This run uses the ASAP7 PDK with modified .lib files. The gates' delay, capacitance and power values were changed, so the results differ from those of the original ASAP7. The other PDK files (.lef, .gds, wire RC) are unchanged.

--- src/rtl/ex_alu_ctrl.sv ---
// Execute-stage ALU control: registered opcode decode plus an iterative mult/div
// sequencer owning HI/LO, built only when ALU_CTRL_MULDIV_EN is defined.
//
// state    | meaning
// ST_IDLE  | no sequence running, decode accepts new instructions
// ST_MUL   | shift-add multiply, one multiplier bit per cycle
// ST_DIV   | restoring divide, one quotient bit per cycle
// ST_FIX   | sign correction and HI/LO write-back
module ex_alu_ctrl #(
    parameter int N_BITS_FUNC = 6,
    parameter int N_BITS_OP   = 3,
    parameter int N_BITS_CTRL = 4,
    parameter int N_BITS_DATA = 32
) (
    input  logic                   i_clk,
    input  logic                   i_reset,
    input  logic                   i_valid,
    input  logic                   i_flush,
    input  logic [N_BITS_OP-1:0]   i_alu_op,
    input  logic [N_BITS_FUNC-1:0] i_funcion,
    input  logic [N_BITS_DATA-1:0] i_rs_data,
    input  logic [N_BITS_DATA-1:0] i_rt_data,
    output logic [N_BITS_CTRL-1:0] o_alu_ctrl,
    output logic                   o_valid,
    output logic                   o_invalid,
    output logic                   o_stall,
    output logic [N_BITS_DATA-1:0] o_hi,
    output logic [N_BITS_DATA-1:0] o_lo
);

    localparam logic [N_BITS_CTRL-1:0] C_AND  = N_BITS_CTRL'(4'b0000);
    localparam logic [N_BITS_CTRL-1:0] C_OR   = N_BITS_CTRL'(4'b0001);
    localparam logic [N_BITS_CTRL-1:0] C_ADD  = N_BITS_CTRL'(4'b0010);
    localparam logic [N_BITS_CTRL-1:0] C_NOR  = N_BITS_CTRL'(4'b0011);
    localparam logic [N_BITS_CTRL-1:0] C_XOR  = N_BITS_CTRL'(4'b0100);
    localparam logic [N_BITS_CTRL-1:0] C_SLL  = N_BITS_CTRL'(4'b0101);
    localparam logic [N_BITS_CTRL-1:0] C_SUB  = N_BITS_CTRL'(4'b0110);
    localparam logic [N_BITS_CTRL-1:0] C_SLT  = N_BITS_CTRL'(4'b0111);
    localparam logic [N_BITS_CTRL-1:0] C_SRL  = N_BITS_CTRL'(4'b1000);
    localparam logic [N_BITS_CTRL-1:0] C_SRA  = N_BITS_CTRL'(4'b1001);
    localparam logic [N_BITS_CTRL-1:0] C_ILL  = N_BITS_CTRL'(4'b1010);
    localparam logic [N_BITS_CTRL-1:0] C_LUI  = N_BITS_CTRL'(4'b1011);

    localparam logic [N_BITS_FUNC-1:0] F_AND  = N_BITS_FUNC'(6'b100100);
    localparam logic [N_BITS_FUNC-1:0] F_OR   = N_BITS_FUNC'(6'b100101);
    localparam logic [N_BITS_FUNC-1:0] F_ADD  = N_BITS_FUNC'(6'b100000);
    localparam logic [N_BITS_FUNC-1:0] F_ADDU = N_BITS_FUNC'(6'b100001);
    localparam logic [N_BITS_FUNC-1:0] F_NOR  = N_BITS_FUNC'(6'b100111);
    localparam logic [N_BITS_FUNC-1:0] F_XOR  = N_BITS_FUNC'(6'b100110);
    localparam logic [N_BITS_FUNC-1:0] F_SLL  = N_BITS_FUNC'(6'b000000);
    localparam logic [N_BITS_FUNC-1:0] F_SUB  = N_BITS_FUNC'(6'b100010);
    localparam logic [N_BITS_FUNC-1:0] F_SUBU = N_BITS_FUNC'(6'b100011);
    localparam logic [N_BITS_FUNC-1:0] F_SLT  = N_BITS_FUNC'(6'b101010);
    localparam logic [N_BITS_FUNC-1:0] F_SRL  = N_BITS_FUNC'(6'b000010);
    localparam logic [N_BITS_FUNC-1:0] F_SRA  = N_BITS_FUNC'(6'b000011);

    logic [N_BITS_CTRL-1:0] dec_ctrl;
    logic                   dec_invalid;
    logic                   busy;

`ifdef ALU_CTRL_MULDIV_EN
    localparam logic [N_BITS_CTRL-1:0] C_MFHI = N_BITS_CTRL'(4'b1100);
    localparam logic [N_BITS_CTRL-1:0] C_MFLO = N_BITS_CTRL'(4'b1101);
    localparam logic [N_BITS_CTRL-1:0] C_NOP  = N_BITS_CTRL'(4'b1110);
    localparam logic [N_BITS_FUNC-1:0] F_MFHI  = N_BITS_FUNC'(6'b010000);
    localparam logic [N_BITS_FUNC-1:0] F_MFLO  = N_BITS_FUNC'(6'b010010);
    localparam logic [N_BITS_FUNC-1:0] F_MULT  = N_BITS_FUNC'(6'b011000);
    localparam logic [N_BITS_FUNC-1:0] F_MULTU = N_BITS_FUNC'(6'b011001);
    localparam logic [N_BITS_FUNC-1:0] F_DIV   = N_BITS_FUNC'(6'b011010);
    localparam logic [N_BITS_FUNC-1:0] F_DIVU  = N_BITS_FUNC'(6'b011011);
    logic dec_muldiv;
`endif

    always_comb begin
        dec_ctrl    = C_ILL;
        dec_invalid = 1'b0;
`ifdef ALU_CTRL_MULDIV_EN
        dec_muldiv  = 1'b0;
`endif
        case (i_alu_op)
            N_BITS_OP'(3'b000): dec_ctrl = C_ADD;
            N_BITS_OP'(3'b001): dec_ctrl = C_SUB;
            N_BITS_OP'(3'b011): dec_ctrl = C_AND;
            N_BITS_OP'(3'b100): dec_ctrl = C_OR;
            N_BITS_OP'(3'b101): dec_ctrl = C_XOR;
            N_BITS_OP'(3'b110): dec_ctrl = C_SLT;
            N_BITS_OP'(3'b111): dec_ctrl = C_LUI;
            N_BITS_OP'(3'b010): begin
                case (i_funcion)
                    F_AND:          dec_ctrl = C_AND;
                    F_OR:           dec_ctrl = C_OR;
                    F_ADD, F_ADDU:  dec_ctrl = C_ADD;
                    F_NOR:          dec_ctrl = C_NOR;
                    F_XOR:          dec_ctrl = C_XOR;
                    F_SLL:          dec_ctrl = C_SLL;
                    F_SUB, F_SUBU:  dec_ctrl = C_SUB;
                    F_SLT:          dec_ctrl = C_SLT;
                    F_SRL:          dec_ctrl = C_SRL;
                    F_SRA:          dec_ctrl = C_SRA;
`ifdef ALU_CTRL_MULDIV_EN
                    F_MFHI:         dec_ctrl = C_MFHI;
                    F_MFLO:         dec_ctrl = C_MFLO;
                    F_MULT, F_MULTU, F_DIV, F_DIVU: begin
                        dec_ctrl   = C_NOP;
                        dec_muldiv = 1'b1;
                    end
`endif
                    default: begin
                        dec_ctrl    = C_ILL;
                        dec_invalid = 1'b1;
                    end
                endcase
            end
            default: dec_ctrl = C_ILL;
        endcase
    end

    logic [N_BITS_CTRL-1:0] ctrl_q, ctrl_d;
    logic                   valid_q, valid_d;
    logic                   invalid_q, invalid_d;

    // A running sequence freezes the decode register so the held instruction
    // is decoded only once the sequencer is back in IDLE.
    always_comb begin
        ctrl_d    = ctrl_q;
        valid_d   = 1'b0;
        invalid_d = 1'b0;
        if (!busy) begin
            ctrl_d    = dec_ctrl;
            valid_d   = i_valid & ~i_flush;
            invalid_d = i_valid & ~i_flush & dec_invalid;
        end
    end

    always_ff @(posedge i_clk or posedge i_reset) begin
        if (i_reset) begin
            ctrl_q    <= C_ILL;
            valid_q   <= 1'b0;
            invalid_q <= 1'b0;
        end else begin
            ctrl_q    <= ctrl_d;
            valid_q   <= valid_d;
            invalid_q <= invalid_d;
        end
    end

    assign o_alu_ctrl = ctrl_q;
    assign o_valid    = valid_q;
    assign o_invalid  = invalid_q;

`ifdef ALU_CTRL_MULDIV_EN
    localparam int CNT_W = $clog2(N_BITS_DATA + 1);
    localparam logic [1:0] ST_IDLE = 2'd0;
    localparam logic [1:0] ST_MUL  = 2'd1;
    localparam logic [1:0] ST_DIV  = 2'd2;
    localparam logic [1:0] ST_FIX  = 2'd3;

    logic [1:0]             state_q, state_d;
    logic [CNT_W-1:0]       cnt_q, cnt_d;
    logic [N_BITS_DATA-1:0] opnd_q, opnd_d;
    logic [N_BITS_DATA-1:0] work_hi_q, work_hi_d;
    logic [N_BITS_DATA-1:0] work_lo_q, work_lo_d;
    logic [N_BITS_DATA-1:0] hi_q, hi_d;
    logic [N_BITS_DATA-1:0] lo_q, lo_d;
    logic                   is_mul_q, is_mul_d;
    logic                   neg_lo_q, neg_lo_d;
    logic                   neg_hi_q, neg_hi_d;
    logic                   stall_q, stall_d;

    logic                   start, op_signed, op_div, a_neg, b_neg;
    logic [N_BITS_DATA-1:0] a_mag, b_mag;
    logic [N_BITS_DATA:0]   mul_sum, div_shift, div_diff;
    logic                   div_ge;
    logic [2*N_BITS_DATA-1:0] prod_raw, prod_neg;

    assign start     = i_valid & dec_muldiv & ~i_flush & (state_q == ST_IDLE);
    assign op_signed = ~i_funcion[0];
    assign op_div    = i_funcion[1];
    assign a_neg     = op_signed & i_rs_data[N_BITS_DATA-1];
    assign b_neg     = op_signed & i_rt_data[N_BITS_DATA-1];
    assign a_mag     = a_neg ? -i_rs_data : i_rs_data;
    assign b_mag     = b_neg ? -i_rt_data : i_rt_data;

    // MUL keeps the product in {work_hi, work_lo}; DIV keeps remainder/quotient there.
    assign mul_sum   = {1'b0, work_hi_q} + (work_lo_q[0] ? {1'b0, opnd_q} : '0);
    assign div_shift = {work_hi_q, work_lo_q[N_BITS_DATA-1]};
    assign div_ge    = div_shift >= {1'b0, opnd_q};
    assign div_diff  = div_shift - {1'b0, opnd_q};
    assign prod_raw  = {work_hi_q, work_lo_q};
    assign prod_neg  = -prod_raw;

    always_comb begin
        state_d   = state_q;
        cnt_d     = cnt_q;
        opnd_d    = opnd_q;
        work_hi_d = work_hi_q;
        work_lo_d = work_lo_q;
        hi_d      = hi_q;
        lo_d      = lo_q;
        is_mul_d  = is_mul_q;
        neg_lo_d  = neg_lo_q;
        neg_hi_d  = neg_hi_q;
        case (state_q)
            ST_IDLE: begin
                if (start) begin
                    cnt_d     = CNT_W'(N_BITS_DATA);
                    opnd_d    = b_mag;
                    is_mul_d  = ~op_div;
                    work_hi_d = '0;
                    work_lo_d = a_mag;
                    neg_lo_d  = a_neg ^ b_neg;
                    neg_hi_d  = op_div ? a_neg : (a_neg ^ b_neg);
                    if (op_div && i_rt_data == '0) begin
                        state_d   = ST_FIX;
                        work_hi_d = i_rs_data;
                        work_lo_d = '1;
                        neg_lo_d  = 1'b0;
                        neg_hi_d  = 1'b0;
                    end else begin
                        state_d = op_div ? ST_DIV : ST_MUL;
                    end
                end
            end
            ST_MUL: begin
                work_hi_d = mul_sum[N_BITS_DATA:1];
                work_lo_d = {mul_sum[0], work_lo_q[N_BITS_DATA-1:1]};
                cnt_d     = cnt_q - 1'b1;
                if (cnt_q == CNT_W'(1)) state_d = ST_FIX;
            end
            ST_DIV: begin
                work_hi_d = div_ge ? div_diff[N_BITS_DATA-1:0] : div_shift[N_BITS_DATA-1:0];
                work_lo_d = {work_lo_q[N_BITS_DATA-2:0], div_ge};
                cnt_d     = cnt_q - 1'b1;
                if (cnt_q == CNT_W'(1)) state_d = ST_FIX;
            end
            default: begin
                if (is_mul_q) begin
                    {hi_d, lo_d} = neg_lo_q ? prod_neg : prod_raw;
                end else begin
                    lo_d = neg_lo_q ? -work_lo_q : work_lo_q;
                    hi_d = neg_hi_q ? -work_hi_q : work_hi_q;
                end
                cnt_d   = '0;
                state_d = ST_IDLE;
            end
        endcase
        if (i_flush) begin
            state_d = ST_IDLE;
            cnt_d   = '0;
            hi_d    = hi_q;
            lo_d    = lo_q;
        end
        stall_d = (state_d != ST_IDLE);
    end

    always_ff @(posedge i_clk or posedge i_reset) begin
        if (i_reset) begin
            state_q   <= ST_IDLE;
            cnt_q     <= '0;
            opnd_q    <= '0;
            work_hi_q <= '0;
            work_lo_q <= '0;
            hi_q      <= '0;
            lo_q      <= '0;
            is_mul_q  <= 1'b0;
            neg_lo_q  <= 1'b0;
            neg_hi_q  <= 1'b0;
            stall_q   <= 1'b0;
        end else begin
            state_q   <= state_d;
            cnt_q     <= cnt_d;
            opnd_q    <= opnd_d;
            work_hi_q <= work_hi_d;
            work_lo_q <= work_lo_d;
            hi_q      <= hi_d;
            lo_q      <= lo_d;
            is_mul_q  <= is_mul_d;
            neg_lo_q  <= neg_lo_d;
            neg_hi_q  <= neg_hi_d;
            stall_q   <= stall_d;
        end
    end

    assign busy    = stall_q;
    assign o_stall = stall_q;
    assign o_hi    = hi_q;
    assign o_lo    = lo_q;
`else
    logic unused_operands;
    assign unused_operands = ^{i_rs_data, i_rt_data};
    assign busy    = 1'b0;
    assign o_stall = 1'b0;
    assign o_hi    = '0;
    assign o_lo    = '0;
`endif

endmodule

--- config.mk ---
export PLATFORM = asap7
export DESIGN_NAME = ex_alu_ctrl
export DESIGN_NICKNAME = d
export VERILOG_FILES = /design/src/rtl/ex_alu_ctrl.sv
export SDC_FILE = /design/constraint.sdc
export NUM_CORES = 1
export LEC_CHECK = 0
export BUFFER_PORTS_ARGS = -buffer_cell BUFx2_ASAP7_75t_R
export CAP_MARGIN = 15
export CELL_PAD_IN_SITES_DETAIL_PLACEMENT = 1
export CELL_PAD_IN_SITES_GLOBAL_PLACEMENT = 2
export CORE_UTILIZATION = 12
export CORNER = TC
export CTS_CLUSTER_DIAMETER = 15
export CTS_CLUSTER_SIZE = 30
export DETAILED_ROUTE_END_ITERATION = 12
export PLACE_DENSITY = 0.85
export SLEW_MARGIN = 30
export SYNTH_ARGS = -nofsm -noshare
export SYNTH_HDL_FRONTEND = slang
export SYNTH_SLANG_ARGS = --single-unit
export TC_NLDM_LIB_FILES = /design/modified/asap7sc7p5t_AO_RVT_TT_nldm_211120.lib /design/modified/asap7sc7p5t_INVBUF_RVT_TT_nldm_220122.lib /design/modified/asap7sc7p5t_OA_RVT_TT_nldm_211120.lib /design/modified/asap7sc7p5t_SIMPLE_RVT_TT_nldm_211120.lib /design/modified/asap7sc7p5t_SEQ_RVT_TT_nldm_220123.lib
--- constraint.sdc ---
# times in ps, capacitances in fF
create_clock -name i_clk -period 110 [get_ports i_clk]
set_clock_uncertainty 15 [all_clocks]
set_input_delay 11 -clock i_clk [delete_from_list [all_inputs] [get_ports i_clk]]
set_output_delay 11 -clock i_clk [all_outputs]
set_load 0.5 [all_outputs]
--- asap7_excerpts/config.mk ---
# Some lines of asap7/config.mk
# A value set with ?= is a default, which the design's own settings replace.
export DONT_USE_CELLS          = *x1p*_ASAP7* *xp*_ASAP7*
export DONT_USE_CELLS          += SDF* ICG*
export IO_PLACER_H             ?= M4
export IO_PLACER_V             ?= M5
export PLACE_DENSITY ?= 0.60
export MIN_ROUTING_LAYER       ?= M2
export MIN_CLK_ROUTING_LAYER   ?= M4
export MAX_ROUTING_LAYER       ?= M7
--- asap7_excerpts/tech.lef ---
# Some lines of asap7/lef/asap7_tech_1x_201209.lef
LAYER M1
  TYPE ROUTING ;
  DIRECTION VERTICAL ;
  PITCH 0.036 ;
  WIDTH 0.018 ;
END M1
LAYER M2
  TYPE ROUTING ;
  DIRECTION HORIZONTAL ;
  WIDTH 0.018 ;
  PITCH 0.045 0.036 ;
END M2
LAYER M3
  TYPE ROUTING ;
  DIRECTION VERTICAL ;
  PITCH 0.036 ;
  WIDTH 0.018 ;
END M3
LAYER M4
  TYPE ROUTING ;
  DIRECTION HORIZONTAL ;
  PITCH 0.048 ;
  WIDTH 0.024 ;
END M4
LAYER M5
  TYPE ROUTING ;
  DIRECTION VERTICAL ;
  PITCH 0.048 ;
  WIDTH 0.024 ;
END M5
LAYER M6
  TYPE ROUTING ;
  DIRECTION HORIZONTAL ;
  PITCH 0.064 ;
  WIDTH 0.032 ;
END M6
LAYER M7
  TYPE ROUTING ;
  DIRECTION VERTICAL ;
  PITCH 0.064 ;
  WIDTH 0.032 ;
  TYPE ROUTING ;
  DIRECTION VERTICAL ;
END M7
# Some lines of asap7/lef/asap7sc7p5t_28_R_1x_220121a.lef
SITE asap7sc7p5t
  CLASS CORE ;
  SIZE 0.054 BY 0.270 ;
END asap7sc7p5t
--- asap7_excerpts/setRC.tcl ---
# Some lines of asap7/setRC.tcl
# Resistance in kohm and capacitance in fF, per um of wire. Final timing uses extracted values instead.
set_layer_rc -layer M2 -resistance 4.62311E-02 -capacitance 1.84542E-01
set_layer_rc -layer M3 -resistance 3.63251E-02 -capacitance 1.53955E-01
set_layer_rc -layer M4 -resistance 2.03083E-02 -capacitance 1.89434E-01
set_layer_rc -layer M5 -resistance 1.93005E-02 -capacitance 1.71593E-01
set_layer_rc -layer M6 -resistance 1.18619E-02 -capacitance 1.76146E-01
set_layer_rc -layer M7 -resistance 1.25311E-02 -capacitance 1.47030E-01
set_wire_rc -signal -resistance 3.23151E-02 -capacitance 1.73323E-01
set_wire_rc -clock -resistance 5.13971E-02 -capacitance 1.44549E-01
--- asap7_excerpts/modified/cells.lib ---
/* Modified .lib (not the original ASAP7 values) */
/* An excerpt, not the whole library; the values are the modified ones that the flow read. It holds,
   for a selection of cell families, the type with the most instances after synthesis (run 1). Some
   cells of the worst setup path after synthesis (run 1) are included. Some of that path's arcs have
   their delay table, with only the index points near the path's slews and loads. Where several
   tables fit an arc's edges, the slowest sets its delay; tables that set no delay on this path are
   left out. The other tables are samples, cut to their first index points. Units and nominal
   conditions, the same in each file, are given once. Other cells, attributes and tables are
   omitted. */
/* /design/modified/asap7sc7p5t_AO_RVT_TT_nldm_211120.lib (modified) */
library (asap7sc7p5t_AO_RVT_TT_nldm_211120) {
  delay_model : table_lookup;
  capacitive_load_unit (1,ff);
  leakage_power_unit : "1pW";
  time_unit : "1ps";
  voltage_unit : "1V";
  nom_voltage : 0.7;
  lu_table_template (delay_template_7x7_x1) {
    variable_1 : input_net_transition;
    variable_2 : total_output_net_capacitance;
  }
  cell (AO21x1_ASAP7_75t_R) {
    area : 0.08748;
    leakage_power () {
      value : 124.973;
    }
    pin (Y) {
      direction : output;
      function : "(A1 * A2) + (B)";
    }
    pin (A1) {
      direction : input;
      capacitance : 0.567145;
      rise_capacitance : 0.567145;
      fall_capacitance : 0.558429;
    }
    pin (A2) {
      direction : input;
      capacitance : 0.58142;
      rise_capacitance : 0.58142;
      fall_capacitance : 0.581002;
    }
    pin (B) {
      direction : input;
      capacitance : 0.582152;
      rise_capacitance : 0.5758;
      fall_capacitance : 0.582152;
    }
  }
  cell (AO21x2_ASAP7_75t_R) {
    area : 0.10206;
    pin (Y) {
      direction : output;
      function : "(A1 * A2) + (B)";
      timing () {
        related_pin : "B";
        timing_sense : positive_unate;
        timing_type : combinational;
        when : "(!A1 * A2)";
        cell_rise (delay_template_7x7_x1) {
          index_1 ("5, 10");
          index_2 ("1.44, 2.88, 5.76");
          values ( \
            "8.28538, 10.023, 13.192", \
            "9.24712, 10.9932, 14.1518" \
          );
        }
      }
    }
    pin (A1) {
      direction : input;
      capacitance : 0.567466;
      rise_capacitance : 0.567466;
      fall_capacitance : 0.559741;
    }
    pin (A2) {
      direction : input;
      capacitance : 0.583236;
      rise_capacitance : 0.583236;
      fall_capacitance : 0.582826;
    }
    pin (B) {
      direction : input;
      capacitance : 0.583895;
      rise_capacitance : 0.57651;
      fall_capacitance : 0.583895;
    }
  }
}
/* /design/modified/asap7sc7p5t_INVBUF_RVT_TT_nldm_220122.lib (modified) */
library (asap7sc7p5t_INVBUF_RVT_TT_nldm_211120) {
  lu_table_template (delay_template_7x7_x1) {
    variable_1 : input_net_transition;
    variable_2 : total_output_net_capacitance;
  }
  power_lut_template (power_template_7x7_x1) {
    variable_1 : input_transition_time;
    variable_2 : total_output_net_capacitance;
  }
  cell (BUFx2_ASAP7_75t_R) {
    area : 0.0729;
    leakage_power () {
      value : 208.732;
    }
    pin (Y) {
      direction : output;
      function : "A";
      timing () {
        related_pin : "A";
        timing_sense : positive_unate;
        timing_type : combinational;
        cell_rise (delay_template_7x7_x1) {
          index_1 ("5, 10, 20");
          index_2 ("1.44, 2.88, 5.76");
          values ( \
            "15.9394, 19.0601, 24.6836", \
            "17.6125, 20.6677, 26.3942", \
            "20.6532, 23.729, 29.3276" \
          );
        }
      }
      internal_power () {
        related_pin : "A";
        rise_power (power_template_7x7_x1) {
          index_1 ("5, 10");
          index_2 ("1.44, 2.88, 5.76");
          values ( \
            "0.104276, 0.109262, 0.113765", \
            "0.102089, 0.106661, 0.111761" \
          );
        }
      }
    }
    pin (A) {
      direction : input;
      capacitance : 0.715934;
      rise_capacitance : 0.715934;
      fall_capacitance : 0.715868;
    }
  }
  cell (INVx1_ASAP7_75t_R) {
    area : 0.04374;
    leakage_power () {
      value : 42.9734;
    }
    pin (Y) {
      direction : output;
      function : "!A";
      timing () {
        related_pin : "A";
        timing_sense : negative_unate;
        timing_type : combinational;
        cell_rise (delay_template_7x7_x1) {
          index_1 ("5, 10");
          index_2 ("0.72, 1.44");
          values ( \
            "6.07829, 8.6603", \
            "7.65544, 10.222" \
          );
        }
      }
      internal_power () {
        related_pin : "A";
        rise_power (power_template_7x7_x1) {
          index_1 ("5, 10, 20");
          index_2 ("0.72, 1.44, 2.88");
          values ( \
            "0.10334, 0.106043, 0.10787", \
            "0.0988014, 0.101352, 0.102133", \
            "0.0972102, 0.0988227, 0.102028" \
          );
        }
      }
    }
    pin (A) {
      direction : input;
      capacitance : 0.607529;
      rise_capacitance : 0.607529;
      fall_capacitance : 0.607254;
    }
  }
}
/* /design/modified/asap7sc7p5t_OA_RVT_TT_nldm_211120.lib (modified) */
library (asap7sc7p5t_OA_RVT_TT_nldm_211120) {
  lu_table_template (delay_template_7x7_x1) {
    variable_1 : input_net_transition;
    variable_2 : total_output_net_capacitance;
  }
  cell (OA211x2_ASAP7_75t_R) {
    area : 0.11664;
    pin (Y) {
      direction : output;
      function : "(A1 * B * C) + (A2 * B * C)";
      timing () {
        related_pin : "A2";
        timing_sense : positive_unate;
        timing_type : combinational;
        cell_rise (delay_template_7x7_x1) {
          index_1 ("5, 10");
          index_2 ("1.44, 2.88");
          values ( \
            "15.1159, 17.5518", \
            "15.8967, 18.338" \
          );
        }
      }
    }
    pin (A1) {
      direction : input;
      capacitance : 0.654043;
      rise_capacitance : 0.647385;
      fall_capacitance : 0.654043;
    }
    pin (A2) {
      direction : input;
      capacitance : 0.692657;
      rise_capacitance : 0.692312;
      fall_capacitance : 0.692657;
    }
    pin (B) {
      direction : input;
      capacitance : 0.527708;
      rise_capacitance : 0.527708;
      fall_capacitance : 0.519316;
    }
    pin (C) {
      direction : input;
      capacitance : 0.541968;
      rise_capacitance : 0.541968;
      fall_capacitance : 0.530447;
    }
  }
  cell (OA21x2_ASAP7_75t_R) {
    area : 0.10206;
    leakage_power () {
      value : 147.592;
    }
    pin (Y) {
      direction : output;
      function : "(A1 * B) + (A2 * B)";
    }
    pin (A1) {
      direction : input;
      capacitance : 0.743277;
      rise_capacitance : 0.733174;
      fall_capacitance : 0.743277;
    }
    pin (A2) {
      direction : input;
      capacitance : 0.783754;
      rise_capacitance : 0.782458;
      fall_capacitance : 0.783754;
    }
    pin (B) {
      direction : input;
      capacitance : 0.767356;
      rise_capacitance : 0.767356;
      fall_capacitance : 0.757249;
    }
  }
  cell (OA22x2_ASAP7_75t_R) {
    area : 0.1458;
    pin (Y) {
      direction : output;
      function : "(A1 * B1) + (A1 * B2) + (A2 * B1) + (A2 * B2)";
      timing () {
        related_pin : "B1";
        timing_sense : positive_unate;
        timing_type : combinational;
        when : "(A1 * A2 * !B2)";
        cell_fall (delay_template_7x7_x1) {
          index_1 ("5, 10, 20");
          index_2 ("1.44, 2.88, 5.76");
          values ( \
            "15.3536, 17.4179, 20.817", \
            "16.1331, 18.2158, 21.6166", \
            "17.6634, 19.7366, 23.1526" \
          );
        }
      }
    }
    pin (A1) {
      direction : input;
      capacitance : 0.733295;
      rise_capacitance : 0.724373;
      fall_capacitance : 0.733295;
    }
    pin (A2) {
      direction : input;
      capacitance : 0.785056;
      rise_capacitance : 0.785056;
      fall_capacitance : 0.784271;
    }
    pin (B1) {
      direction : input;
      capacitance : 0.670204;
      rise_capacitance : 0.670096;
      fall_capacitance : 0.670204;
    }
    pin (B2) {
      direction : input;
      capacitance : 0.743243;
      rise_capacitance : 0.743243;
      fall_capacitance : 0.734134;
    }
  }
}
/* /design/modified/asap7sc7p5t_SIMPLE_RVT_TT_nldm_211120.lib (modified) */
library (asap7sc7p5t_SIMPLE_RVT_TT_nldm_211120) {
  lu_table_template (delay_template_7x7_x1) {
    variable_1 : input_net_transition;
    variable_2 : total_output_net_capacitance;
  }
  cell (AND2x2_ASAP7_75t_R) {
    area : 0.08748;
    leakage_power () {
      value : 176.747;
    }
    pin (Y) {
      direction : output;
      function : "(A * B)";
      timing () {
        related_pin : "A";
        timing_sense : positive_unate;
        timing_type : combinational;
        cell_rise (delay_template_7x7_x1) {
          index_1 ("5, 10");
          index_2 ("1.44, 2.88, 5.76");
          values ( \
            "10.007, 11.8523, 15.0583", \
            "10.6308, 12.4705, 15.6889" \
          );
        }
      }
    }
    pin (A) {
      direction : input;
      capacitance : 0.483326;
      rise_capacitance : 0.483326;
      fall_capacitance : 0.470103;
    }
    pin (B) {
      direction : input;
      capacitance : 0.526322;
      rise_capacitance : 0.526025;
      fall_capacitance : 0.526322;
    }
  }
  cell (MAJx3_ASAP7_75t_R) {
    area : 0.1458;
    leakage_power () {
      value : 193.285;
    }
    pin (Y) {
      direction : output;
      function : "(A * B) + (A * C) + (B * C)";
      timing () {
        related_pin : "A";
        timing_sense : positive_unate;
        timing_type : combinational;
        cell_rise (delay_template_7x7_x1) {
          index_1 ("5, 10");
          index_2 ("1.44, 2.88, 5.76");
          values ( \
            "12.7833, 14.4177, 17.1034", \
            "13.5665, 15.199, 17.8825" \
          );
        }
      }
    }
    pin (A) {
      direction : input;
      capacitance : 0.614929;
      rise_capacitance : 0.614929;
      fall_capacitance : 0.61459;
    }
    pin (B) {
      direction : input;
      capacitance : 1.16268;
      rise_capacitance : 1.15261;
      fall_capacitance : 1.16268;
    }
    pin (C) {
      direction : input;
      capacitance : 0.987288;
      rise_capacitance : 0.987288;
      fall_capacitance : 0.985856;
    }
  }
  cell (NAND2x1_ASAP7_75t_R) {
    area : 0.08748;
    leakage_power () {
      value : 150.539;
    }
    pin (Y) {
      direction : output;
      function : "(!A) + (!B)";
      timing () {
        related_pin : "A";
        timing_sense : negative_unate;
        timing_type : combinational;
        cell_rise (delay_template_7x7_x1) {
          index_1 ("5, 10, 20");
          index_2 ("0.72, 1.44");
          values ( \
            "6.64134, 8.53843", \
            "7.7392, 9.69856", \
            "10.0804, 12.0029" \
          );
        }
      }
    }
    pin (A) {
      direction : input;
      capacitance : 0.871361;
      rise_capacitance : 0.871361;
      fall_capacitance : 0.839494;
    }
    pin (B) {
      direction : input;
      capacitance : 0.871491;
      rise_capacitance : 0.870182;
      fall_capacitance : 0.871491;
    }
  }
  cell (NOR2x1_ASAP7_75t_R) {
    area : 0.08748;
    leakage_power () {
      value : 82.8834;
    }
    pin (Y) {
      direction : output;
      function : "(!A * !B)";
      timing () {
        related_pin : "B";
        timing_sense : negative_unate;
        timing_type : combinational;
        cell_rise (delay_template_7x7_x1) {
          index_1 ("5, 10");
          index_2 ("0.72, 1.44");
          values ( \
            "4.68536, 6.36285", \
            "5.53667, 7.25576" \
          );
        }
      }
    }
    pin (A) {
      direction : input;
      capacitance : 0.951292;
      rise_capacitance : 0.915556;
      fall_capacitance : 0.951292;
    }
    pin (B) {
      direction : input;
      capacitance : 0.966321;
      rise_capacitance : 0.966321;
      fall_capacitance : 0.963974;
    }
  }
  cell (OR3x1_ASAP7_75t_R) {
    area : 0.08748;
    leakage_power () {
      value : 86.9321;
    }
    pin (Y) {
      direction : output;
      function : "(A) + (B) + (C)";
    }
    pin (A) {
      direction : input;
      capacitance : 0.798537;
      rise_capacitance : 0.798537;
      fall_capacitance : 0.795706;
    }
    pin (B) {
      direction : input;
      capacitance : 0.746634;
      rise_capacitance : 0.731353;
      fall_capacitance : 0.746634;
    }
    pin (C) {
      direction : input;
      capacitance : 0.74702;
      rise_capacitance : 0.730314;
      fall_capacitance : 0.74702;
    }
  }
  cell (OR4x1_ASAP7_75t_R) {
    area : 0.10206;
    pin (Y) {
      direction : output;
      function : "(A) + (B) + (C) + (D)";
      timing () {
        related_pin : "D";
        timing_sense : positive_unate;
        timing_type : combinational;
        cell_fall (delay_template_7x7_x1) {
          index_1 ("5, 10, 20");
          index_2 ("0.72, 1.44");
          values ( \
            "19.4372, 21.5947", \
            "19.9728, 22.1237", \
            "20.961, 23.1229" \
          );
        }
      }
    }
    pin (A) {
      direction : input;
      capacitance : 0.804836;
      rise_capacitance : 0.804836;
      fall_capacitance : 0.799872;
    }
    pin (B) {
      direction : input;
      capacitance : 0.745004;
      rise_capacitance : 0.73045;
      fall_capacitance : 0.745004;
    }
    pin (C) {
      direction : input;
      capacitance : 0.739499;
      rise_capacitance : 0.724989;
      fall_capacitance : 0.739499;
    }
    pin (D) {
      direction : input;
      capacitance : 0.765763;
      rise_capacitance : 0.748969;
      fall_capacitance : 0.765763;
    }
  }
  cell (TIEHIx1_ASAP7_75t_R) {
    area : 0.04374;
    leakage_power () {
      value : 0.94698;
    }
    pin (H) {
      direction : output;
      function : "1";
    }
  }
  cell (XOR2x2_ASAP7_75t_R) {
    area : 0.16038;
    leakage_power () {
      value : 318.262;
    }
    pin (Y) {
      direction : output;
      function : "(A * !B) + (!A * B)";
      timing () {
        related_pin : "A";
        timing_sense : positive_unate;
        timing_type : combinational;
        when : "!B";
        cell_rise (delay_template_7x7_x1) {
          index_1 ("5, 10, 20");
          index_2 ("1.44, 2.88, 5.76");
          values ( \
            "11.4227, 13.3599, 16.68", \
            "12.0209, 13.9568, 17.2768", \
            "13.13, 15.0569, 18.3654" \
          );
        }
      }
    }
    pin (A) {
      direction : input;
      capacitance : 0.837962;
      rise_capacitance : 0.763624;
      fall_capacitance : 0.837962;
    }
    pin (B) {
      direction : input;
      capacitance : 0.884548;
      rise_capacitance : 0.884548;
      fall_capacitance : 0.877547;
    }
  }
}
/* /design/modified/asap7sc7p5t_SEQ_RVT_TT_nldm_220123.lib (modified) */
library (asap7sc7p5t_SEQ_RVT_TT_nldm_220123) {
  lu_table_template (delay_template_7x7) {
    variable_1 : input_net_transition;
    variable_2 : total_output_net_capacitance;
  }
  power_lut_template (passive_power_template_7x1) {
    variable_1 : input_transition_time;
  }
  cell (DFFASRHQNx1_ASAP7_75t_R) {
    area : 0.37908;
    leakage_power () {
      value : 403.977;
    }
    pin (QN) {
      direction : output;
      function : "IQN";
      timing () {
        related_pin : "CLK";
        timing_sense : non_unate;
        timing_type : rising_edge;
        cell_rise (delay_template_7x7) {
          index_1 ("5, 10");
          index_2 ("0.72, 1.44, 2.88");
          values ( \
            "45.6445, 50.2606, 57.8514", \
            "47.1795, 51.7941, 59.3901" \
          );
        }
      }
    }
    pin (CLK) {
      direction : input;
      capacitance : 0.629543;
      rise_capacitance : 0.629543;
      fall_capacitance : 0.627091;
      internal_power () {
        when : "(!D * !RESETN * !SETN * !QN)";
        rise_power (passive_power_template_7x1) {
          index_1 ("5, 10");
          values ( \
            "0.176229, 0.174311" \
          );
        }
      }
    }
    pin (D) {
      direction : input;
      capacitance : 0.763883;
      rise_capacitance : 0.763883;
      fall_capacitance : 0.759907;
    }
    pin (RESETN) {
      direction : input;
      capacitance : 1.00611;
      rise_capacitance : 1.00611;
      fall_capacitance : 1.00276;
    }
    pin (SETN) {
      direction : input;
      capacitance : 1.46805;
      rise_capacitance : 1.46505;
      fall_capacitance : 1.46805;
    }
    ff (IQN,IQNN) {
      clear : "!SETN";
      clocked_on : "CLK";
      next_state : "!D";
      preset : "!RESETN";
    }
  }
}
# results with the modified .lib
The excerpt's cells in the synthesized netlist (run 1)

Instances and area:

| library cell                 | count | area (um^2) |
|---|---|---|
| BUFx2                        | 65    | 4.738 |
| INVx1                        | 15    | 0.656 |
| DFFASRHQNx1                  | 6     | 2.274 |
| AO21x1                       | 5     | 0.437 |
| OR3x1                        | 4     | 0.350 |
| AND2x2                       | 3     | 0.262 |
| OA21x2                       | 2     | 0.204 |
| OR4x1                        | 2     | 0.204 |
| NAND2x1                      | 2     | 0.175 |
| XOR2x2                       | 1     | 0.160 |
| MAJx3                        | 1     | 0.146 |
| OA22x2                       | 1     | 0.146 |
| OA211x2                      | 1     | 0.117 |
| AO21x2                       | 1     | 0.102 |
| NOR2x1                       | 1     | 0.087 |
| TIEHIx1                      | 1     | 0.044 |
| types not in the excerpt (8) | 11    | 1.094 |
| all cells                    | 122   | 11.197 |

Slew, load and delay along the worst setup path after synthesis (run 1)

No wires, ideal clock.

Path kind: input -> register
Input arrival: 11.0 ps

Arc by arc:

| library cell | timing arc | edges      | input transition (ps) | fanout | output load (fF) | arc delay (ps) | output arrival (ps) |
|---|---|---|---|---|---|---|---|
| OR4x1        | D->Y       | fall->fall | 0.0                   | 2      | 1.21             | 20.4           | 31.4 |
| OA22x2       | B1->Y      | fall->fall | 9.3                   | 1      | 0.96             | 15.3           | 46.7 |
| NOR2x1       | B->Y       | fall->rise | 6.2                   | 1      | 0.69             | 4.8            | 51.5 |
| OA211x2      | A2->Y      | rise->rise | 6.1                   | 1      | 0.58             | 13.8           | 65.4 |
| AO21x2       | B->Y       | rise->rise | 6.3                   | 1      | 0.76             | 7.7            | 73.1 |

Arrival time: 73.1 ps
Required time: 78.8 ps
Setup slack: 5.8 ps

# results with the modified .lib
==> results of run 1 <==
## stage by stage
stage,cells,hold slack (ps)
after floorplan,191,-6.67
after global placement,218,7.15
after detailed placement,218,7.43
after CTS,235,1.41
after global routing,235,2.66
final,235,1.15
## metal layers
metal / vias up / routed length [um] / part of all wire
M7: - / 0 / 0
M6: 0 / 0 / 0
M5: 0 / 45 / 0.17
M4: 56 / 40 / 0.15
M3: 102 / 88 / 0.34
M2: 393 / 86 / 0.33
M1: 332 / - / -
## placed cells by master, fill, tap and decap left out, drive strengths merged
cell,n
OR3,4
OR4,2
MAJ,1
NAND2,2
OA21,2
INV,16
OR2,2
OA211,1
AO21,6
AND3,2
AND4,2
AOI211,1
XOR2,1
BUF,39
TIEHI,6
AO32,1
DFFASRHQN,6
OA22,1
AO22,1
NOR2,1
TIELO,65
AND2,3
## synth_stat cells
| cell | number | area share |
|---|---|---|
| XOR2x2_ASAP7_75t_R | 1 | 0.014 |
| AOI211x1_ASAP7_75t_R | 1 | 0.016 |
| OR4x1_ASAP7_75t_R | 2 | 0.018 |
| NAND2x1_ASAP7_75t_R | 2 | 0.016 |
| INVx1_ASAP7_75t_R | 15 | 0.059 |
| AND3x1_ASAP7_75t_R | 2 | 0.016 |
| TIELOx1_ASAP7_75t_R | 1 | 0.0039 |
| OA211x2_ASAP7_75t_R | 1 | 0.010 |
| NOR2x1_ASAP7_75t_R | 1 | 0.0078 |
| AND4x1_ASAP7_75t_R | 2 | 0.018 |
| OA21x2_ASAP7_75t_R | 2 | 0.018 |
| BUFx2_ASAP7_75t_R | 65 | 0.42 |
| AND2x2_ASAP7_75t_R | 3 | 0.023 |
| MAJx3_ASAP7_75t_R | 1 | 0.013 |
| INVx2_ASAP7_75t_R | 1 | 0.0052 |
| AO22x2_ASAP7_75t_R | 1 | 0.013 |
| AO21x2_ASAP7_75t_R | 1 | 0.0091 |
| OR3x1_ASAP7_75t_R | 4 | 0.031 |
| OA22x2_ASAP7_75t_R | 1 | 0.013 |
| DFFASRHQNx1_ASAP7_75t_R | 6 | 0.20 |
| AO32x1_ASAP7_75t_R | 1 | 0.010 |
| OR2x2_ASAP7_75t_R | 2 | 0.016 |
| TIEHIx1_ASAP7_75t_R | 1 | 0.0039 |
| AO21x1_ASAP7_75t_R | 5 | 0.039 |
## worst paths after layout
kind,startpoint,endpoint,slack (ps),cells after the start
min in group asynchronous,i_reset,o_alu_ctrl[0],12,5
min,i_alu_op[1],o_alu_ctrl[2],1,4
max,o_alu_ctrl[2],o_alu_ctrl[2],-29,2
max in group asynchronous,i_reset,o_alu_ctrl[3],43,5
## report_power, final
part / switching, W / internal, W
combinational: 0.0000403 / 0.0000228
clock: 0.0000272 / 0.0000167
sequential: 0.00000123 / 0.0000341
## flip-flops by register name, summed over array words and instances, names as in the netlist
name        count
o_valid         1
o_invalid       1
o_alu_ctrl      4
## layout make-up
| cell class | instances | area [um2] |
|---|---|---|
| fillers | 492 | 76.3 |
| inverters | 16 | 0.714 |
| clock buffers | 3 | 0.219 |
| repair buffers | 36 | 2.77 |
| flip-flops and latches | 6 | 2.27 |
| multi-input cells | 33 | 3.38 |
| well taps | 70 | 2.04 |
| tie cells | 71 | 3.11 |
## logic make-up (layout without fill, tap and decap cells)
group	Yosys count	in the layout	share of synthesized area
other cells	2	71	0.00781
buf+inv	81	55	0.487
compound gates	13	13	0.129
fa+ha+maj	1	1	0.0130
xor+xnor	1	1	0.0143
flops	6	6	0.203
simple gates	18	18	0.146
## tightest hold or removal path: cells and delay by family
| kind | cells | cell delay, ps |
|---|---|---|
| compound gates | 1 | 12 |
| buf+inv | 3 | 40 |
## repair_timing
action | 4_1_cts | 5_1_grt
setup endpoints to repair | 6 | 6
hold endpoints to repair | 12 | 0
hold buffers | 14 | 0
gates resized for setup | 6 | 0
==> reports/results.ini, run 1 <==
[setup_path]
timing.critical_path.from_type=register
worstSetupEndpointType=output port
slowest_stage=DFFASRHQNx1_ASAP7_75t_R
cp.buffers_inverters=2
critPathTopFamily=flip-flops
worst-endpoint-required_ps=84
worst-path-max-fanout=1
critical_path.cell_chain=INVx1, BUFx3
critPathKind=reg2out
worst-endpoint-arrival_ps=113
critical_path.max_stage_delay_ps=51

[power]
totalPowerFinal_w=0.000142
p_leak_nw=9.56
power-per-cell-area_nw_per_um2=9810
peakVddDrop_mv=2.62

[place]
dp_worst_setup_slack_ps=-23.9
place.detailed.hpwl_um=236
post_dp_cell_area_um2=13.2
io_buffers=18
routabilityCongestion=0.487

[drt]
drc_errors=0
detail_route.wl_per_cell_um=1.11
detailed_routing_iterations_pass_1=2
drtAntennaViolNets=0
via_per_inst=3.76
initial_drt_markers=3
detail_route.wirelength_um=261
via_count=883

[global_route]
grt_start_max_net_pins=9
grtUsagem4=0.0174
grt_pass1_wl_um=380
global_route.usage.m2=0.0420
total_routing_usage_reported_by_global_routing=0.0215
grt_use_m3=0.0303
global_route.overflow_total=0
most_used_routing_layer_in_global_routing=M2
number_of_global_route_vias_before_repair=894

[final_layout]
finalCoreUtilization=0.160
design_area_um2=14.5
area_growth_from_synthesis_to_layout_pct=29.6
nets_final=244
n_antenna_cell=0
final_layout_size_suffix_gt1_frac=0.321

[clock_network]
post_cts.repair.setup_buffers=0
cts-root-to-sink-buffers=2
clock_tree.htree_level_count=1
clkSlewWorstSetupHoldPaths_ps=13
tritoncts.num_buffers=3
clk_root_buffer_cell=BUFx2_ASAP7_75t_R
clock_tree_from_tritoncts=built
numClockSinks=6

[synth]
cells_after_synthesis=122
synth_seq_cells=6
synth_area_um2=11.2
share_of_synthesized_area_occupied_by_flip_flops_and_latches=0.203
ys_types=24
post_synth.cell_area_avg_um2=0.0918
synthesis.yosys.warnings=1

[status]
run_status=finished, violations left
violations=negative setup slack

[job]
drv.max_cap_violation_count=0

[sta]
achievable-frequency_ghz=7.21
final-hold-violation-count=0
setup_violations=6
max_slew.worst_pin.slew_ps=32.1
unrepaired_setup_endpoints_after_global_routing=yes
relSlewSlack=0.900
post-route-worst-setup-slack_ps=-28.6
report.final.slew_viol_count=0
fin_setup_tns_ps=-157
final_min_period_over_clock_period=1.26
min_period_ps=139

[floorplanning]
die_width_um=11.7
floorplan.initialDensity=0.123
die_h_um=11.7
core_region_area_um2=90.8
core.rowCount=35
die_area_um2=136
top_level_ports=148

[min_path]
worst_hold_path_type=in2reg

No activity file was read; power rests on OpenSTA's default activity.
==> run 2, diff against run 1 <==
--- a/config.mk
+++ b/config.mk
@@ -9,12 +9,13 @@
 export CAP_MARGIN = 15
 export CELL_PAD_IN_SITES_DETAIL_PLACEMENT = 1
 export CELL_PAD_IN_SITES_GLOBAL_PLACEMENT = 2
-export CORE_UTILIZATION = 12
+export CORE_UTILIZATION = 13
 export CORNER = TC
 export CTS_CLUSTER_DIAMETER = 15
 export CTS_CLUSTER_SIZE = 30
 export DETAILED_ROUTE_END_ITERATION = 12
-export PLACE_DENSITY = 0.85
+export MAX_ROUTING_LAYER = M5
+export PLACE_DENSITY = 0.9
 export SLEW_MARGIN = 30
 export SYNTH_ARGS = -nofsm -noshare
 export SYNTH_HDL_FRONTEND = slang
==> constraint.sdc (replaced) <==
# times in ps, capacitances in fF
create_clock -name i_clk -period 170 [get_ports i_clk]
set_clock_uncertainty 15 [all_clocks]
set_input_delay 17 -clock i_clk [delete_from_list [all_inputs] [get_ports i_clk]]
set_output_delay 17 -clock i_clk [all_outputs]
set_load 0.5 [all_outputs]
# results with the modified .lib
==> reports/results.ini, run 2 (synthesis results as in run 1) <==
[setup_path]
critPathKind=reg2out
timing.critical_path.from_type=register
worstSetupEndpointType=output port
worst-path-max-fanout=1
crit_path_end=o_alu_ctrl[3]
worst-endpoint-arrival_ps=110
worst-endpoint-required_ps=138
worst_setup_path_startpoint=o_alu_ctrl[3]

[clock_network]
cts-root-to-sink-buffers=2
clkSlewWorstSetupHoldPaths_ps=13
tritoncts.num_buffers=3
post_cts.repair.setup_buffers=0
numClockSinks=6
clock_tree.htree_level_count=1
clk_root_buffer_cell=BUFx2_ASAP7_75t_R
clock_tree_from_tritoncts=built

[final_layout]
most_common_cell_after_layout_fill_and_taps_aside=TIELOx1_ASAP7_75t_R
final_layout_size_suffix_gt1_frac=0.296
instances_no_fill=227
nets_final=238
n_antenna_cell=0
mostFrequentLayoutCells=65 x TIELOx1_ASAP7_75t_R, 33 x BUFx2_ASAP7_75t_R, 15 x INVx1_ASAP7_75t_R, 6 x DFFASRHQNx1_ASAP7_75t_R, 6 x TIEHIx1_ASAP7_75t_R
largest_register_ff_count=4
area_growth_from_synthesis_to_layout_pct=23.8

[floorplanning]
core.rowCount=34
die_h_um=11.3
floorplan.initialDensity=0.132
top_level_ports=148
core_region_area_um2=84.8
die_area_um2=127
die_width_um=11.3

[drt]
initial_drt_markers=3
drtAntennaViolNets=0
m2_routed_wirelength_after_detailed_routing_um=80
drc_errors=0
wl_m4_um=40
detail_route.wirelength_um=246
detail_route.wl_per_cell_um=1.08
via_per_inst=3.59
via_count=816
detailroute.wirelength.m3_um=82
detailed_routing_iterations_pass_1=2

[sta]
min_period_ps=142
relSlewSlack=0.807
achievable-frequency_ghz=7.04
post-route-worst-setup-slack_ps=27.9
max_slew.worst_pin.slew_ps=61.7
unrepaired_setup_endpoints_after_global_routing=no
setup_violations=0
report.final.slew_viol_count=0
final-hold-violation-count=0
fin_setup_tns_ps=0
final_min_period_over_clock_period=0.836

[power]
p_leak_nw=8.41
totalPowerFinal_w=0.0000883
p_int_w=0.0000456
peakVddDrop_mv=1.25
comb_power_share=0.427
power-per-cell-area_nw_per_um2=6370
power_switching_w=0.0000427
clock_power_share=0.315
netSwitchingFraction=0.483
share_seq_of_total_power=0.258

[min_path]
timing.hold.worst.start=i_funcion[4]
holdPathStages=3
worst_hold_path_type=in2reg

[global_route]
global_route.overflow_total=0
grt_pass1_wl_um=353
number_of_global_route_vias_before_repair=874
grt_start_max_net_pins=9
total_routing_usage_reported_by_global_routing=0.0279

[place]
place.detailed.hpwl_um=232
cells_after_dpl=212
routabilityCongestion=0.499
dp_worst_setup_slack_ps=28.2
io_buffers=18

[job]
drv.max_cap_violation_count=0

[status]
run_status=complete, no violations

==> run 2: per-stage QoR <==
step | area [um2] | utilization | hold slack, ps
2_1_floorplan | 14.2 | - | -0.671
3_3_place_gp | 12.8 | 0.151 | 16.7
3_5_place_dp | 12.8 | 0.151 | 17.1
4_1_cts | 13.9 | 0.164 | 2.77
5_1_grt | 13.9 | 0.164 | 2.59
6_report | 13.9 | 0.164 | 3.48
==> run 2: per-layer routing <==
metal,up-vias,share of wire,track usage
M4,49,0.16,0.0136
M3,93,0.33,0.0304
M5,0,0.17,0.0248
M7,-,0,-
M6,0,0,-
M2,354,0.33,0.0404
M1,320,-,-
==> run 2: how the worst min path moves through the flow <==
stage | end | slack, ps
2_1_floorplan | o_invalid | -0.7
3_3_place_gp | o_alu_ctrl[2] | 17
3_5_place_dp | o_alu_ctrl[0] | 17
4_1_cts | o_alu_ctrl[3] | 3
5_1_grt | o_alu_ctrl[3] | 3
6_report | o_alu_ctrl[3] | 3
==> run 2: layout make-up <==
class	instances	area (um2)
fillers	466	70.9
multi-input cells	33	3.38
tie cells	71	3.11
flip-flops and latches	6	2.27
repair buffers	30	2.19
well taps	68	1.98
inverters	16	0.714
clock buffers	3	0.219
==> run 2: worst max-delay path: stages, from the launching register on <==
cell and delay, ps:
DFFASRHQNx1_ASAP7_75t_R 49, INVx1_ASAP7_75t_R 10, BUFx2_ASAP7_75t_R 16
==> run 2: timing repair <==
action | CTS | global route
hold buffers | 12 | 0
endpoints found under the hold margin | 12 | 0
gates resized for setup | 0 | 0
==> run 2: power groups by stage <==
stage	clock network, W	registers [W]	logic [W]
5_1_grt	0.0000300	0.0000230	0.0000416
4_1_cts	0.0000286	0.0000228	0.0000368
6_report	0.0000278	0.0000228	0.0000377
3_5_place_dp	0	0.0000232	0.0000330
3_3_place_gp	0	0.0000232	0.0000325
2_1_floorplan	0	0.0000231	0.0000388
==> run 3, diff against run 2 <==
--- a/config.mk
+++ b/config.mk
@@ -9,13 +9,13 @@
 export CAP_MARGIN = 15
 export CELL_PAD_IN_SITES_DETAIL_PLACEMENT = 1
 export CELL_PAD_IN_SITES_GLOBAL_PLACEMENT = 2
-export CORE_UTILIZATION = 13
+export CORE_UTILIZATION = 11
 export CORNER = TC
 export CTS_CLUSTER_DIAMETER = 15
 export CTS_CLUSTER_SIZE = 30
 export DETAILED_ROUTE_END_ITERATION = 12
 export MAX_ROUTING_LAYER = M5
-export PLACE_DENSITY = 0.9
+export PLACE_DENSITY = 0.82
 export SLEW_MARGIN = 30
 export SYNTH_ARGS = -nofsm -noshare
 export SYNTH_HDL_FRONTEND = slang
==> constraint.sdc (replaced) <==
# times in ps, capacitances in fF
create_clock -name i_clk -period 130 [get_ports i_clk]
set_clock_uncertainty 15 [all_clocks]
set_input_delay 13 -clock i_clk [delete_from_list [all_inputs] [get_ports i_clk]]
set_output_delay 13 -clock i_clk [all_outputs]
set_load 0.5 [all_outputs]
# results with the modified .lib
==> reports/results.ini, run 3 (synthesis results as in run 1) <==
[drt]
drc_errors=0
drtAntennaViolNets=0
detail_route.wl_per_cell_um=1.05
initial_drt_markers=14
via_count=835
detailed_routing_iterations_pass_1=2
via_per_inst=3.51
detail_route.wirelength_um=250

[power]
power_switching_w=0.0000573
p_leak_nw=9.53
comb_power_share=0.442
p_int_w=0.0000619
netSwitchingFraction=0.481
peakVddDrop_mv=1.88
clock_power_share=0.308
power-per-cell-area_nw_per_um2=8190
share_seq_of_total_power=0.250

[floorplanning]
floorplan.initialDensity=0.112
die_width_um=12.1
core.rowCount=37
die_h_um=12.1
die_area_um2=146
core_region_area_um2=100
top_level_ports=148

[status]
violations=negative setup slack
run_status=finished, violations left

[setup_path]
worst-endpoint-arrival_ps=110
worst-endpoint-required_ps=102
slowest_stage=DFFASRHQNx1_ASAP7_75t_R
worstSetupEndpointType=output port
timing.critical_path.from_type=register
cp.buffers_inverters=2
critPathTopFamily=flip-flops
worst-path-max-fanout=1
critPathKind=reg2out
critical_path.cell_chain=INVx1, BUFx3
critical_path.max_stage_delay_ps=49

[final_layout]
finalCoreUtilization=0.145
nets_final=243
most_common_cell_after_layout_fill_and_taps_aside=TIELOx1_ASAP7_75t_R
mostFrequentLayoutCells=65 x TIELOx1_ASAP7_75t_R, 28 x BUFx2_ASAP7_75t_R, 15 x INVx1_ASAP7_75t_R, 10 x BUFx3_ASAP7_75t_R
final_layout_size_suffix_gt1_frac=0.317
design_area_um2=14.6
largest_register_ff_count=4
n_antenna_cell=0
area_growth_from_synthesis_to_layout_pct=30.0

[sta]
achievable-frequency_ghz=7.24
post-route-worst-setup-slack_ps=-8.10
max_slew.worst_pin.slew_ps=61.2
relSlewSlack=0.809
setup_violations=6
min_period_ps=138
unrepaired_setup_endpoints_after_global_routing=yes
final-hold-violation-count=0
final_min_period_over_clock_period=1.06
report.final.slew_viol_count=0

[clock_network]
clock_tree.htree_level_count=1
tritoncts.num_buffers=3
clk_root_buffer_cell=BUFx2_ASAP7_75t_R
numClockSinks=6
clkSlewWorstSetupHoldPaths_ps=13
cts-root-to-sink-buffers=2
clock_tree_from_tritoncts=built

[min_path]
worst_hold_path_type=in2reg

[place]
post_dp_cell_area_um2=13.3
routabilityCongestion=0.507
io_buffers=18
place.detailed.hpwl_um=230

[global_route]
number_of_global_route_vias_before_repair=901
grt_start_max_net_pins=9
total_routing_usage_reported_by_global_routing=0.0256
grt_pass1_wl_um=369
global_route.overflow_total=0

[job]
drv.max_cap_violation_count=0

-- run 3: changes by cell type in the layout (fill, tap and decap cells not counted), sizes merged --
| cell | previous run | this run |
|---|---|---|
| BUF | 33 | 38 |
-- run 3: path summary, 6_finish.rpt --
check	startpoint	end	slack, ps	cells past startpoint
min in group asynchronous	i_reset	o_alu_ctrl[2]	8	4
max	o_invalid	o_invalid	-8	2
min	i_alu_op[1]	o_alu_ctrl[1]	2	3
max in group asynchronous	i_reset	o_alu_ctrl[1]	57	4
-- run 3: layer usage --
layer,GRT usage,vias up,wire (um)
M3,0.0250,92,81
M1,-,330,-
M7,-,-,0
M5,0.0193,0,37
M6,-,0,0
M4,0.00703,47,20
M2,0.0485,366,111
-- run 3: power groups by stage --
stage | Clock (W) | Sequential [W] | Combinational [W]
floorplan | 0 | 0.0000302 | 0.0000507
global placement | 0 | 0.0000303 | 0.0000448
detailed placement | 0 | 0.0000303 | 0.0000452
CTS | 0.0000371 | 0.0000298 | 0.0000513
global route | 0.0000406 | 0.0000299 | 0.0000581
finish | 0.0000368 | 0.0000298 | 0.0000527
-- run 3: area by class of cell --
class / count / area [um2]
Tap cell: 74 / 2.16
Clock buffer: 3 / 0.219
Timing Repair Buffer: 35 / 2.70
Inverter: 16 / 0.714
Multi-Input combinational cell: 33 / 3.38
Sequential cell: 6 / 2.27
Fill cell: 524 / 85.8
Tie cell: 71 / 3.11
-- run 3: repair_timing --
action / CTS / global route
hold buffers: 13 / 0
setup buffers: 0 / 0
pin swaps: 0 / 0
hold endpoints to repair: 12 / 0
endpoints found under the setup margin: 6 / 6
gates resized for setup: 6 / 0
-- run 3: per-stage QoR --
stage               hold WS (ps)  worst slack, ps   power, W  setup TNS, ps  std cells
finish                      1.96            -8.10   0.000119          -43.9        238
detailed placement          13.1            -6.10  0.0000755          -9.45        222
global placement            12.9            -5.83  0.0000751          -8.59        222
CTS                         2.35            -9.54   0.000118          -50.0        238
floorplan                  -4.67             23.8  0.0000809              0        191
global route                1.53            -14.0   0.000129          -73.9        238
-- run 3: worst min-delay path: stages --
cell and delay (ps):
BUFx2_ASAP7_75t_R 14, BUFx2_ASAP7_75t_R 21, OA21x2_ASAP7_75t_R 15
